--- src/rtl/instr_fetch.sv ---
// ---------------------------------------------------------------------------
// instr_fetch
//
// Instruction fetch/issue unit. It holds the PC, reads one instruction at a
// time from instruction memory over a req/ack handshake, and presents the
// decoded Opcode/Operand fields to decode/execute over a valid/ready
// handshake. Execute can redirect the PC in the cycle it accepts an
// instruction. o_done rises when the instruction at i_last_addr retires
// without a redirect.
//
// Ports
//   i_clk            clock, all state changes on the rising edge
//   i_reset          synchronous active-high reset
//   i_start          begin execution at PC 0 (only honoured in IDLE)
//   i_last_addr      address of the final program instruction
//   o_imem_req       instruction memory read request
//   o_imem_addr      read address (the PC)
//   i_imem_ack       read data valid on i_imem_data
//   i_imem_data      instruction word
//   o_inst_valid     instruction presented to decode
//   i_inst_ready     decode/execute accepts the instruction
//   o_opcode         IR[INST_W-1:INST_W-3]
//   o_operand        IR[INST_W-4:0]
//   o_inst_pc        PC of the presented instruction
//   i_branch_taken   redirect request, sampled only on acceptance
//   i_branch_target  redirect address
//   o_done           program complete, held until the next start
//   o_inst_count     retired-instruction count, saturating
// ---------------------------------------------------------------------------
module instr_fetch #(
    parameter int PC_W   = 10,
    parameter int INST_W = 9,
    parameter int CNT_W  = 16
) (
    input  logic              i_clk,
    input  logic              i_reset,
    input  logic              i_start,
    input  logic [PC_W-1:0]   i_last_addr,
    output logic              o_imem_req,
    output logic [PC_W-1:0]   o_imem_addr,
    input  logic              i_imem_ack,
    input  logic [INST_W-1:0] i_imem_data,
    output logic              o_inst_valid,
    input  logic              i_inst_ready,
    output logic [2:0]        o_opcode,
    output logic [INST_W-4:0] o_operand,
    output logic [PC_W-1:0]   o_inst_pc,
    input  logic              i_branch_taken,
    input  logic [PC_W-1:0]   i_branch_target,
    output logic              o_done,
    output logic [CNT_W-1:0]  o_inst_count
);

    localparam logic [1:0] ST_IDLE  = 2'd0;
    localparam logic [1:0] ST_FETCH = 2'd1;
    localparam logic [1:0] ST_ISSUE = 2'd2;

    logic [1:0]        r_state;
    logic [PC_W-1:0]   r_pc;
    logic [INST_W-1:0] r_ir;
    logic [CNT_W-1:0]  r_count;
    logic              r_done;

    logic w_accept;
    logic w_count_max;
    logic w_is_last;

    // Handshake outputs come straight from the state register, so neither
    // i_inst_ready nor i_imem_ack has a combinational path to an output.
    assign o_imem_req   = (r_state == ST_FETCH);
    assign o_inst_valid = (r_state == ST_ISSUE);
    assign o_imem_addr  = r_pc;
    assign o_inst_pc    = r_pc;
    assign o_opcode     = r_ir[INST_W-1:INST_W-3];
    assign o_operand    = r_ir[INST_W-4:0];
    assign o_done       = r_done;
    assign o_inst_count = r_count;

    assign w_accept    = (r_state == ST_ISSUE) && i_inst_ready;
    assign w_count_max = &r_count;
    assign w_is_last   = (r_pc == i_last_addr);

    always_ff @(posedge i_clk) begin
        if (i_reset) begin
            r_state <= ST_IDLE;
            r_pc    <= '0;
            r_ir    <= '0;
            r_count <= '0;
            r_done  <= 1'b0;
        end else begin
            case (r_state)
                ST_IDLE: begin
                    if (i_start) begin
                        r_pc    <= '0;
                        r_count <= '0;
                        r_done  <= 1'b0;
                        r_state <= ST_FETCH;
                    end
                end

                ST_FETCH: begin
                    // Memory data is only captured while a request is open;
                    // stray acks in other states fall through untouched.
                    if (i_imem_ack) begin
                        r_ir    <= i_imem_data;
                        r_state <= ST_ISSUE;
                    end
                end

                ST_ISSUE: begin
                    if (w_accept) begin
                        if (!w_count_max) begin
                            r_count <= r_count + 1'b1;
                        end
                        // A redirect out-ranks the end-of-program check, so
                        // a branch taken from the last address keeps running.
                        if (i_branch_taken) begin
                            r_pc    <= i_branch_target;
                            r_state <= ST_FETCH;
                        end else if (w_is_last) begin
                            r_done  <= 1'b1;
                            r_state <= ST_IDLE;
                        end else begin
                            // Natural PC_W-bit wrap from all-ones to zero.
                            r_pc    <= r_pc + 1'b1;
                            r_state <= ST_FETCH;
                        end
                    end
                end

                default: begin
                    r_state <= ST_IDLE;
                end
            endcase
        end
    end

endmodule
--- config.mk ---
export PLATFORM = asap7
export DESIGN_NAME = instr_fetch
export DESIGN_NICKNAME = d
export VERILOG_FILES = /design/src/rtl/instr_fetch.sv
export SDC_FILE = /design/constraint.sdc
export NUM_CORES = 1
export LEC_CHECK = 0
export ABC_AREA = 1
export BUFFER_PORTS_ARGS = -buffer_cell BUFx4_ASAP7_75t_R
export CAP_MARGIN = 30
export CORE_ASPECT_RATIO = 0.7
export CORE_UTILIZATION = 50
export CORNER = TC
export CTS_CLUSTER_DIAMETER = 20
export DETAILED_ROUTE_END_ITERATION = 7
export GPL_TIMING_DRIVEN = 0
export PLACE_DENSITY = 0.83
export SYNTH_ARGS = -nofsm -noshare
export SYNTH_HDL_FRONTEND = slang
export SYNTH_SLANG_ARGS = --single-unit
--- constraint.sdc ---
# times in ps, capacitances in fF
create_clock -name i_clk -period 300 [get_ports i_clk]
set_input_delay 90 -clock i_clk [delete_from_list [all_inputs] [get_ports i_clk]]
set_output_delay 90 -clock i_clk [all_outputs]
set_load 1 [all_outputs]
==> results of run 1 <==
==> routing by layer <==
layer | vias up | wire [um] | global-route usage
M7 | - | 0 | 0
M6 | 0 | 0 | 0
M5 | 0 | 41 | 0.0281
M4 | 52 | 100 | 0.0319
M3 | 220 | 372 | 0.156
M2 | 1682 | 353 | 0.203
M1 | 1314 | - | -
==> power by group <==
| part | switching (W) | internal, W | total [W] |
|---|---|---|---|
| clock network | 0.0000499 | 0.0000534 | 0.000103 |
| registers | 0.00000273 | 0.000155 | 0.000158 |
| logic | 0.0000410 | 0.0000383 | 0.0000794 |
| total | 0.0000937 | 0.000247 | 0.000341 |
==> cell type report <==
type | instances | area [sq um] | share of cell area
plain buffers | 27 | 2.32 | 0.0437
clock buffers | 8 | 0.904 | 0.0170
inverters | 55 | 2.61 | 0.0492
multi-input cells | 241 | 25.8 | 0.486
flip-flops and latches | 38 | 11.1 | 0.209
well taps | 54 | 1.57 | 0.0297
repair buffers | 87 | 8.79 | 0.166
==> state kept, by name, summed over array words and instances (netlist names) <==
signal        flops
o_done            1
o_inst_count     16
r_ir              9
o_imem_addr      10
r_state           2
==> worst paths after layout <==
path | endpoint | depth (start not counted) | from
max | o_inst_pc[7] | 3 | o_imem_addr[7]
min | o_inst_count[2] | 1 | o_inst_count[2]
max reg2reg | o_inst_count[11] | 8 | o_inst_count[5]
min reg2reg | o_inst_count[2] | 1 | o_inst_count[2]
==> through the flow <==
stage	total power, W	TNS, ps	cell area (sq um)
after detailed placement	0.000242	-238	51.4
after CTS	0.000341	0	52.6
after floorplan	0.000215	0	41.6
after global routing	0.000350	0	53.1
after global placement	0.000241	-221	51.4
final	0.000341	0	53.1
==> placed cells by master, fill, tap and decap left out, types with 7 or more instances in the layout <==
cell type,count
BUFx4,86
OA21x2,15
AND3x1,9
NAND3x1,7
INVx2,10
NAND2x1,53
OA211x2,9
NOR2x1,42
OAI21x1,21
XOR2x2,17
INVx1,43
BUFx2,20
BUFx3,10
DFFHQNx1,38
AND2x2,11
AOI21x1,33
==> worst max-delay path, delay by kind of cell (launching register included) <==
family                 cells  cell delay [ps]
buffers and inverters      3               84
flip-flops                 1               63
==> timing repair <==
item | CTS | global route
hold buffers | 0 | 0
setup endpoints to repair | 3 | 7
resized for setup | 7 | 5
setup buffers | 2 | 4
==> cells by family after synthesis <==
kind of cell / count (synthesis) / share of synthesized area
xor+xnor: 17 / 0.0656
compound gates: 85 / 0.232
buf+inv: 82 / 0.114
flops: 38 / 0.267
simple gates: 139 / 0.322
==> implementation parameters, run 1 <==
Parameter                              Value

Timing
  Worst slack on hold paths ... 60.7 ps
  Fin. max-slew vios ... 0
  Hold violation count in the final report ... 0
  Time the worst path needs with I/O delays and setup ... 293 ps
  Unrepaired setup endpoints after global routing ... false
  Max Clock Skew ... 3.00 ps
  Ratio of final minimum period to clock period ... 0.977
  Maximum clock rate ... 3410 MHz
  Worst path setup slack after routing ... 7.02 ps
  Setup-violating endpoint count in the final report ... 0
  Measured slew at the worst slew-check pin ... 99.0 ps
  Worst rel slew slack ... 0.691

Synthesis
  Proportion of netlist area held by the largest area contributor ... 0.267
  Flip-flop and latch count after synthesis ... 38
  Post-Syn Area ... 41.6 sq um
  Cells taking the most area after synthesis ... DFFHQNx1 (27%), NAND2x1 (11%), AOI21x1 (9.3%)
  Unique masters post-synth ... 30
  Top cells by instance count after synthesis ... NAND2x1 (53), INVx1 (49), NOR2x1 (43), DFFHQNx1 (38), AOI21x1 (33)
  Post-synth ARST share ... 0
  Most repeated cell in the gate-level netlist after synthesis ... NAND2x1
  Main flop type after synthesis ... DFFHQNx1
  Yosys top cell by area ... DFFHQNx1
  Number of nets in the synthesized netlist ... 396
  Cell count after synthesis ... 361
  YS warnings ... 1
  Sequential-to-total area share from yosys stat ... 0.267
  Mean post-synth cell area ... 0.115 sq um

Worst setup path
  Critical path fanouts, max ... 6
  CP cell instances ... INVx1, BUFx2, BUFx4
  Endpoint required time on the critical path ... 210 ps
  R2R Setup Slk ... 8 ps
  Crit start category ... register
  Delay contributed by the slowest stage of the critical path ... 63 ps
  Crit Path Category ... register to output port
  Type of destination of the critical path ... output port
  Cell with the biggest individual delay on the critical path ... DFFHQNx1
  Endpoint arrival time on the critical path ... 203 ps

Power and ir drop
  Static Leak ... 54.6 nW
  Total power divided by cell area ... 6420 mW/mm^2
  IR drop worst, VDD ... 4.49 mV

Detailed routing
  Number of detailed-route iterations in the first pass ... 2
  Post-route DRC violation count ... 0
  Number of vias per cell ... 6.41
  Starting DRT DRC Count ... 60
  Routed via count ... 3268
  DRT antenna net count ... 0
  Routed wirelength normalized by instance count ... 1.70 um
  Wirelength, routed ... 867 um

Floorplan
  X dimension of the die ... 12.9 um
  IO Count ... 83
  Initial core utilization ... 0.525
  Area inside the core boundary ... 79.1 sq um
  Die height ... 9.63 um
  Cell row count ... 27
  Floorplan die area ... 124 sq um

CTS
  Depth of the CTS H-tree ... 2
  CTS tree ... done
  Clock transition at path regs ... 23 ps
  TritonCTS Sinks ... 38
  CTS Buffer Depth ... 2
  Total clock buffers created by CTS ... 5
  Clock insertion delay at the later pin of the skew report ... 56 ps
  Cell at the root of the clock tree ... BUFx4

Placed design
  Gpl congestion ... 0.577
  Number of buffer cells added on primary ports ... 81
  Cell count after placement ... 496
  Post-placement setup slack ... -19.1 ps
  Post-DP HPWL ... 697 um

GRT
  GR Util All Layers ... 0.0859
  Largest net degree at the start of global routing ... 12
  First-pass GRT wire length ... 1370 um
  Via count of the first global-routing pass ... 3096
  Total grt overflow ... 0

Job
  Max-cap viol count ... 0

Finish
  Final design utilization ... 0.671
  Area growth from synthesis to layout ... 27.7%
  Number of fillers in the final layout ... 433
  Post-Layout Cell Count ... 510
  Fraction of layout cells with a size suffix above 1 ... 0.428
  ANT cells ... 0
  Final net count ... 490

Run status
  Result of the run ... finished, final reports clean

Min path
  Worst hold path class ... register to register
No activity file was read; power rests on OpenSTA's default activity.
==> run 2, diff against run 1 <==
CELL_PAD_IN_SITES_DETAIL_PLACEMENT = 1   (was default)
CELL_PAD_IN_SITES_GLOBAL_PLACEMENT = 2   (was default)
CORE_UTILIZATION = 33   (was 50)
MAX_ROUTING_LAYER = M5   (was default)
PLACE_DENSITY = 0.88   (was 0.83)
==> implementation parameters, run 2 (synthesized netlist as in run 1, its figures left out) <==
Parameter                              Value

Run status
  Result of the run ... finished, final reports clean

Finish
  Number of fillers in the final layout ... 831 (+92%)
  Leading cell type in the layout, fill and taps excluded ... BUFx4
  Post-route cell area ... 53.6 sq um (+0.93%)
  Final net count ... 489 (-0.20%)
  Fraction of layout cells with a size suffix above 1 ... 0.431 (+0.00314)
  Final design utilization ... 0.437 (-0.233)
  ANT cells ... 0 (unchanged)
  Area growth from synthesis to layout ... 28.9%
  Post-Layout Cell Count ... 523 (+2.5%)
  Largest register FFs ... 16 (unchanged)
  Commonest non-fill, non-tap cells in the layout ... BUFx4 (85), NAND2x1 (53), INVx1 (42), NOR2x1 (42), DFFHQNx1 (37)

Min path
  Hold wc startpoint ... o_inst_count[2]
  Cell depth of the worst min-delay path ... 1 (unchanged)
  Hold path endpoint ... o_inst_count[2]
  Worst hold path class ... register to register

Floorplan
  Floorplan die area ... 176 sq um (+41%)
  IO Count ... 83 (unchanged)
  Initial core utilization ... 0.339 (-0.186)
  Cell row count ... 34 (+26%)
  X dimension of the die ... 15.4 um (+20%)
  Area inside the core boundary ... 122 sq um (+55%)
  Die height ... 11.4 um (+18%)

CTS
  CTS tree ... done
  Post-cts hold buffer count ... 0 (unchanged)
  Clock transition at path regs ... 24 ps (about the same)
  Total clock buffers created by CTS ... 5 (unchanged)
  Cell at the root of the clock tree ... BUFx4
  CTS Buffer Depth ... 2 (unchanged)
  TritonCTS Sinks ... 38 (unchanged)
  Clock insertion delay at the later pin of the skew report ... 56 ps (about the same)
  Depth of the CTS H-tree ... 2 (unchanged)

Timing
  Measured slew at the worst slew-check pin ... 109 ps (+9.67 ps)
  Ratio of final minimum period to clock period ... 0.974 (-0.00310)
  Setup-violating endpoint count in the final report ... 0 (unchanged)
  Max Clock Skew ... 2.94 ps (-0.0522 ps)
  Time the worst path needs with I/O delays and setup ... 292 ps (-0.930 ps)
  Hold violation count in the final report ... 0 (unchanged)
  Fin. max-slew vios ... 0 (unchanged)
  Maximum clock rate ... 3420 MHz (+0.32%)
  Worst rel slew slack ... 0.660 (-0.0302)
  Post-Route Setup TNS ... 0 ps (unchanged)

Worst setup path
  Critical path fanouts, max ... 8 (+2)
  Crit Path Category ... register to output port
  Count of cells along the worst register-to-register path ... 8 (unchanged)
  R2R Setup Slk ... 10 ps (+2 ps)
  CP cell instances ... BUFx3, INVx2, BUFx2, BUFx4
  Cell with the biggest individual delay on the critical path ... DFFHQNx1
  Delay contributed by the slowest stage of the critical path ... 52 ps (-10 ps)
  Crit start category ... register
  Total buffers and inverters traversed by the critical path ... 4 (+1)
  Endpoint required time on the critical path ... 210 ps (about the same)
  Cell family contributing the most delay on the critical path ... buffers and inverters
  Type of destination of the critical path ... output port
  Endpoint of the worst register-to-register path ... o_inst_count[13]
  Worst R2R Start ... o_inst_count[5]
  Endpoint arrival time on the critical path ... 202 ps (about the same)

Placed design
  Cell count after placement ... 510 (+2.8%)
  Post-DP HPWL ... 783 um (+12%)
  Gpl congestion ... 0.588 (+1.9%)
  Post-Place Cell Area ... 51.8 sq um (+0.79%)
  Number of buffer cells added on primary ports ... 81 (unchanged)

Power and ir drop
  Switching Fraction ... 0.277 (+0.00231)
  Internal power consumption ... 0.000253 W (+2.3%)
  PnR Total Power ... 0.000350 W (+2.7%)
  Portion of total power attributed to the clock network ... 0.321 (+0.018)
  Share of total power in sequential cells ... 0.452 (-0.012)
  Switching power total ... 0.0000970 W (+3.5%)
  Part of the total power dissipated in combinational logic ... 0.227 (-0.006)
  Total power divided by cell area ... 6530 mW/mm^2 (+1.7%)
  IR drop worst, VDD ... 1.85 mV (-59%)
  Static Leak ... 55.0 nW (+0.59%)

Detailed routing
  Number of vias per cell ... 6.15 (-4.0%)
  DRT antenna net count ... 0 (unchanged)
  Starting DRT DRC Count ... 25 (-58%)
  Post-route DRC violation count ... 0 (unchanged)
  Number of detailed-route iterations in the first pass ... 3 (+1)
  Routed via count ... 3218 (-1.5%)
  Routed wirelength normalized by instance count ... 1.83 um (+7.7%)
  Wirelength, routed ... 958 um (+10%)

GRT
  GR Util All Layers ... 0.0890 (+0.00314)
  Total grt overflow ... 0 (unchanged)
  Via count of the first global-routing pass ... 3150 (+1.7%)
  Largest net degree at the start of global routing ... 13 (+1)
  First-pass GRT wire length ... 1520 um (+11%)

Job
  Max-cap viol count ... 0 (unchanged)
[run 2: cell count changes in the layout (fill, tap and decap cells not counted), sizes merged]
| cell | before | now |
|---|---|---|
| BUF | 122 | 120 |
| INV | 55 | 56 |
[run 2: what timing repair did]
item	in CTS	in global routing
pin swaps	1	0
setup endpoints to repair	7	6
setup buffers	1	4
resized for setup	13	5
[run 2: through the flow]
step | setup WS, ps | hold WS, ps
final | 7.95 | 60.8
after detailed placement | -21.7 | 60.0
after global routing | -0.498 | 63.3
after CTS | 1.68 | 59.9
after floorplan | 28.6 | 56.6
after global placement | -23.4 | 59.2
[run 2: worst max path at each step]
stage	startpoint	to	slack, ps	cells after the start
detailed placement	i_branch_taken	o_imem_addr[8]	-22	10
global placement	i_branch_taken	o_imem_addr[8]	-23	10
finish	o_imem_addr[8]	o_inst_pc[8]	8	4
floorplan	i_start	o_inst_count[15]	29	8
global route	o_imem_addr[4]	o_inst_pc[4]	-0.5	4
CTS	o_imem_addr[5]	o_inst_pc[5]	2	3
[run 2: cell type report]
cell class | instances | area [sq um] | area share
buffer | 27 | 2.35 | 0.0438
tap | 68 | 1.98 | 0.0370
inverter | 55 | 2.64 | 0.0493
sequential | 38 | 11.1 | 0.207
clock buffer | 7 | 0.919 | 0.0171
timing repair buffer | 86 | 8.72 | 0.163
multi-input combinational | 241 | 25.8 | 0.481
clock inverter | 1 | 0.0729 | 0.00136
[run 2: routing by layer]
metal / global-route usage / wire length [um]
M5: 0.0210 / 47
M3: 0.117 / 389
M4: 0.0236 / 64
M6: - / 0
M2: 0.173 / 456
M7: - / 0
[run 2: power groups by stage]
stage          logic [W]  clock network [W]  registers [W]
6_report       0.0000795           0.000112       0.000158
5_1_grt        0.0000836           0.000119       0.000158
4_1_cts        0.0000798           0.000115       0.000158
3_5_place_dp   0.0000781                  0       0.000165
3_3_place_gp   0.0000776                  0       0.000165
2_1_floorplan  0.0000503                  0       0.000165
==> run 3, diff against run 2 <==
clock period = 330 ps   (was 300 ps; I/O delays follow)
==> implementation parameters, run 3 (synthesized netlist as in run 1, its figures left out) <==
Parameter                              Value

Finish
  Area growth from synthesis to layout ... 27.4%
  ANT cells ... 0 (unchanged)
  Final design utilization ... 0.432 (-0.00500)
  Final net count ... 485 (-0.82%)
  Leading cell type in the layout, fill and taps excluded ... BUFx4
  Fraction of layout cells with a size suffix above 1 ... 0.406 (-0.0250)
  Largest register FFs ... 16 (unchanged)
  Post-Layout Cell Count ... 519 (-0.76%)
  Commonest non-fill, non-tap cells in the layout ... BUFx4 (86), NAND2x1 (53), INVx1 (49), NOR2x1 (43), DFFHQNx1 (38)

CTS
  Clock insertion delay at the later pin of the skew report ... 56 ps (about the same)
  Cell at the root of the clock tree ... BUFx4
  TritonCTS Sinks ... 38 (unchanged)
  CTS tree ... done
  Depth of the CTS H-tree ... 2 (unchanged)
  Clock transition at path regs ... 24 ps (about the same)
  CTS Buffer Depth ... 2 (unchanged)
  Total clock buffers created by CTS ... 5 (unchanged)

Timing
  Fin. max-slew vios ... 0 (unchanged)
  Measured slew at the worst slew-check pin ... 108 ps (-0.735 ps)
  Max Clock Skew ... 3.02 ps (+0.0802 ps)
  Setup-violating endpoint count in the final report ... 0 (unchanged)
  Maximum clock rate ... 3120 MHz
  Worst path setup slack after routing ... 9.26 ps (+1.31 ps)
  Time the worst path needs with I/O delays and setup ... 321 ps
  Unrepaired setup endpoints after global routing ... false
  Ratio of final minimum period to clock period ... 0.972
  Worst rel slew slack ... 0.663 (+0.00230)
  Hold violation count in the final report ... 0 (unchanged)

Detailed routing
  DRT antenna net count ... 0 (unchanged)
  Routed wirelength normalized by instance count ... 1.84 um (+0.67%)
  Number of vias per cell ... 6.20 (+0.80%)
  Wirelength, routed ... 957 um (-0.10%)
  Post-route DRC violation count ... 0 (unchanged)
  Sum of M4 wire segment lengths after detailed routing ... 67 um (+4.7%)
  M2 WL ... 454 um (-0.44%)
  Number of detailed-route iterations in the first pass ... 3 (unchanged)
  Starting DRT DRC Count ... 25 (unchanged)
  DR WL M3 ... 388 um (-0.26%)
  Routed via count ... 3219 (+0.031%)

Floorplan
  Area inside the core boundary ... 122 sq um (unchanged)
  Cell row count ... 34 (unchanged)
  IO Count ... 83 (unchanged)
  Initial core utilization ... 0.339 (unchanged)
  X dimension of the die ... 15.4 um (unchanged)
  Floorplan die area ... 176 sq um (unchanged)
  Die height ... 11.4 um (unchanged)

Worst setup path
  R2R Setup Slk ... 40 ps (+30 ps)
  Endpoint arrival time on the critical path ... 222 ps (+20 ps)
  Crit Path Category ... register to output port
  Critical path fanouts, max ... 8 (unchanged)
  Type of destination of the critical path ... output port
  Crit start category ... register
  Endpoint required time on the critical path ... 231 ps (+21 ps)
  Count of cells along the worst register-to-register path ... 8 (unchanged)
  Worst R2R Start ... o_inst_count[5]
  Endpoint of the worst register-to-register path ... o_inst_count[15]

Min path
  Hold wc startpoint ... o_inst_count[2]
  Cell depth of the worst min-delay path ... 1 (unchanged)
  Hold path endpoint ... o_inst_count[2]
  Worst hold path class ... register to register

Placed design
  Gpl congestion ... 0.588 (unchanged)
  Post-placement setup slack ... -0.709 ps (+21.0 ps)
  Cell count after placement ... 510 (unchanged)
  Number of buffer cells added on primary ports ... 81 (unchanged)
  Post-DP HPWL ... 783 um (unchanged)

Run status
  Result of the run ... finished, final reports clean

Power and ir drop
  Total power divided by cell area ... 5990 mW/mm^2 (-8.4%)
  IR drop worst, VDD ... 1.68 mV (-9.2%)
  Static Leak ... 53.4 nW (-2.9%)

GRT
  First-pass GRT wire length ... 1520 um (-0.26%)
  Largest net degree at the start of global routing ... 13 (unchanged)
  Total grt overflow ... 0 (unchanged)
  Via count of the first global-routing pass ... 3151 (+0.032%)
  GR Util All Layers ... 0.0888 (-0.000157)

Job
  Max-cap viol count ... 0 (unchanged)
## run 3: changes by cell type in the layout (fill, tap and decap cells not counted), sizes merged
cell	before	now
BUF	120	116
## run 3: critical path, stage by stage, from the launching register on
cell      delay, ps
DFFHQNx1         52
BUFx2            34
INVx1            27
BUFx2            27
BUFx4            25
## run 3: repair_timing
action                                  CTS  global route
pin swaps                                 0             0
setup buffers                             1             0
endpoints found under the setup margin    1             1
hold buffers                              0             0
resized for setup                         2             1
## run 3: worst max-delay path by stage
| stage | slack [ps] | cells after the start | start | to |
|---|---|---|---|---|
| floorplan | 50 | 8 | i_start | o_inst_count[15] |
| global placement | -2 | 10 | i_branch_taken | o_imem_addr[8] |
| detailed placement | -0.7 | 10 | i_branch_taken | o_imem_addr[8] |
| CTS | 2 | 4 | r_state[1] | o_inst_valid |
| global route | 0.9 | 4 | r_state[1] | o_inst_valid |
| finish | 9 | 4 | o_imem_addr[8] | o_inst_pc[8] |
## run 3: area by class of cell
class | count | area, sq um
plain buffers | 27 | 2.29
clock buffers | 7 | 0.919
clock inverters | 1 | 0.0729
fillers | 825 | 69.5
inverters | 55 | 2.52
multi-input cells | 241 | 25.7
flip-flops and latches | 38 | 11.1
well taps | 68 | 1.98
repair buffers | 82 | 8.35
## run 3: layer usage
layer | track usage | share of wire | vias to the layer above
M2 | 0.172 | 0.47 | 1712
M5 | 0.0210 | 0.049 | 0
M6 | - | 0 | 0
M7 | - | 0 | -
M1 | - | - | 1304
M4 | 0.0236 | 0.070 | 50
M3 | 0.117 | 0.41 | 153
## run 3: metrics by stage
step	hold WS, ps	setup TNS (ps)	total power, W	cell area [sq um]
after global placement	59.2	-4.83	0.000220	51.8
after detailed placement	60.0	-1.26	0.000221	51.8
after global routing	63.3	0	0.000328	53.0
after CTS	59.9	0	0.000320	52.9
after floorplan	56.6	0	0.000195	41.6
final	60.8	0	0.000317	53.0
## run 3: power breakdown
group,internal (W),switching [W],leakage [nW]
Combinational,0.0000341,0.0000372,43.7
Sequential,0.000141,0.00000245,8.37
Clock,0.0000540,0.0000479,1.29
Total,0.000229,0.0000876,53.4
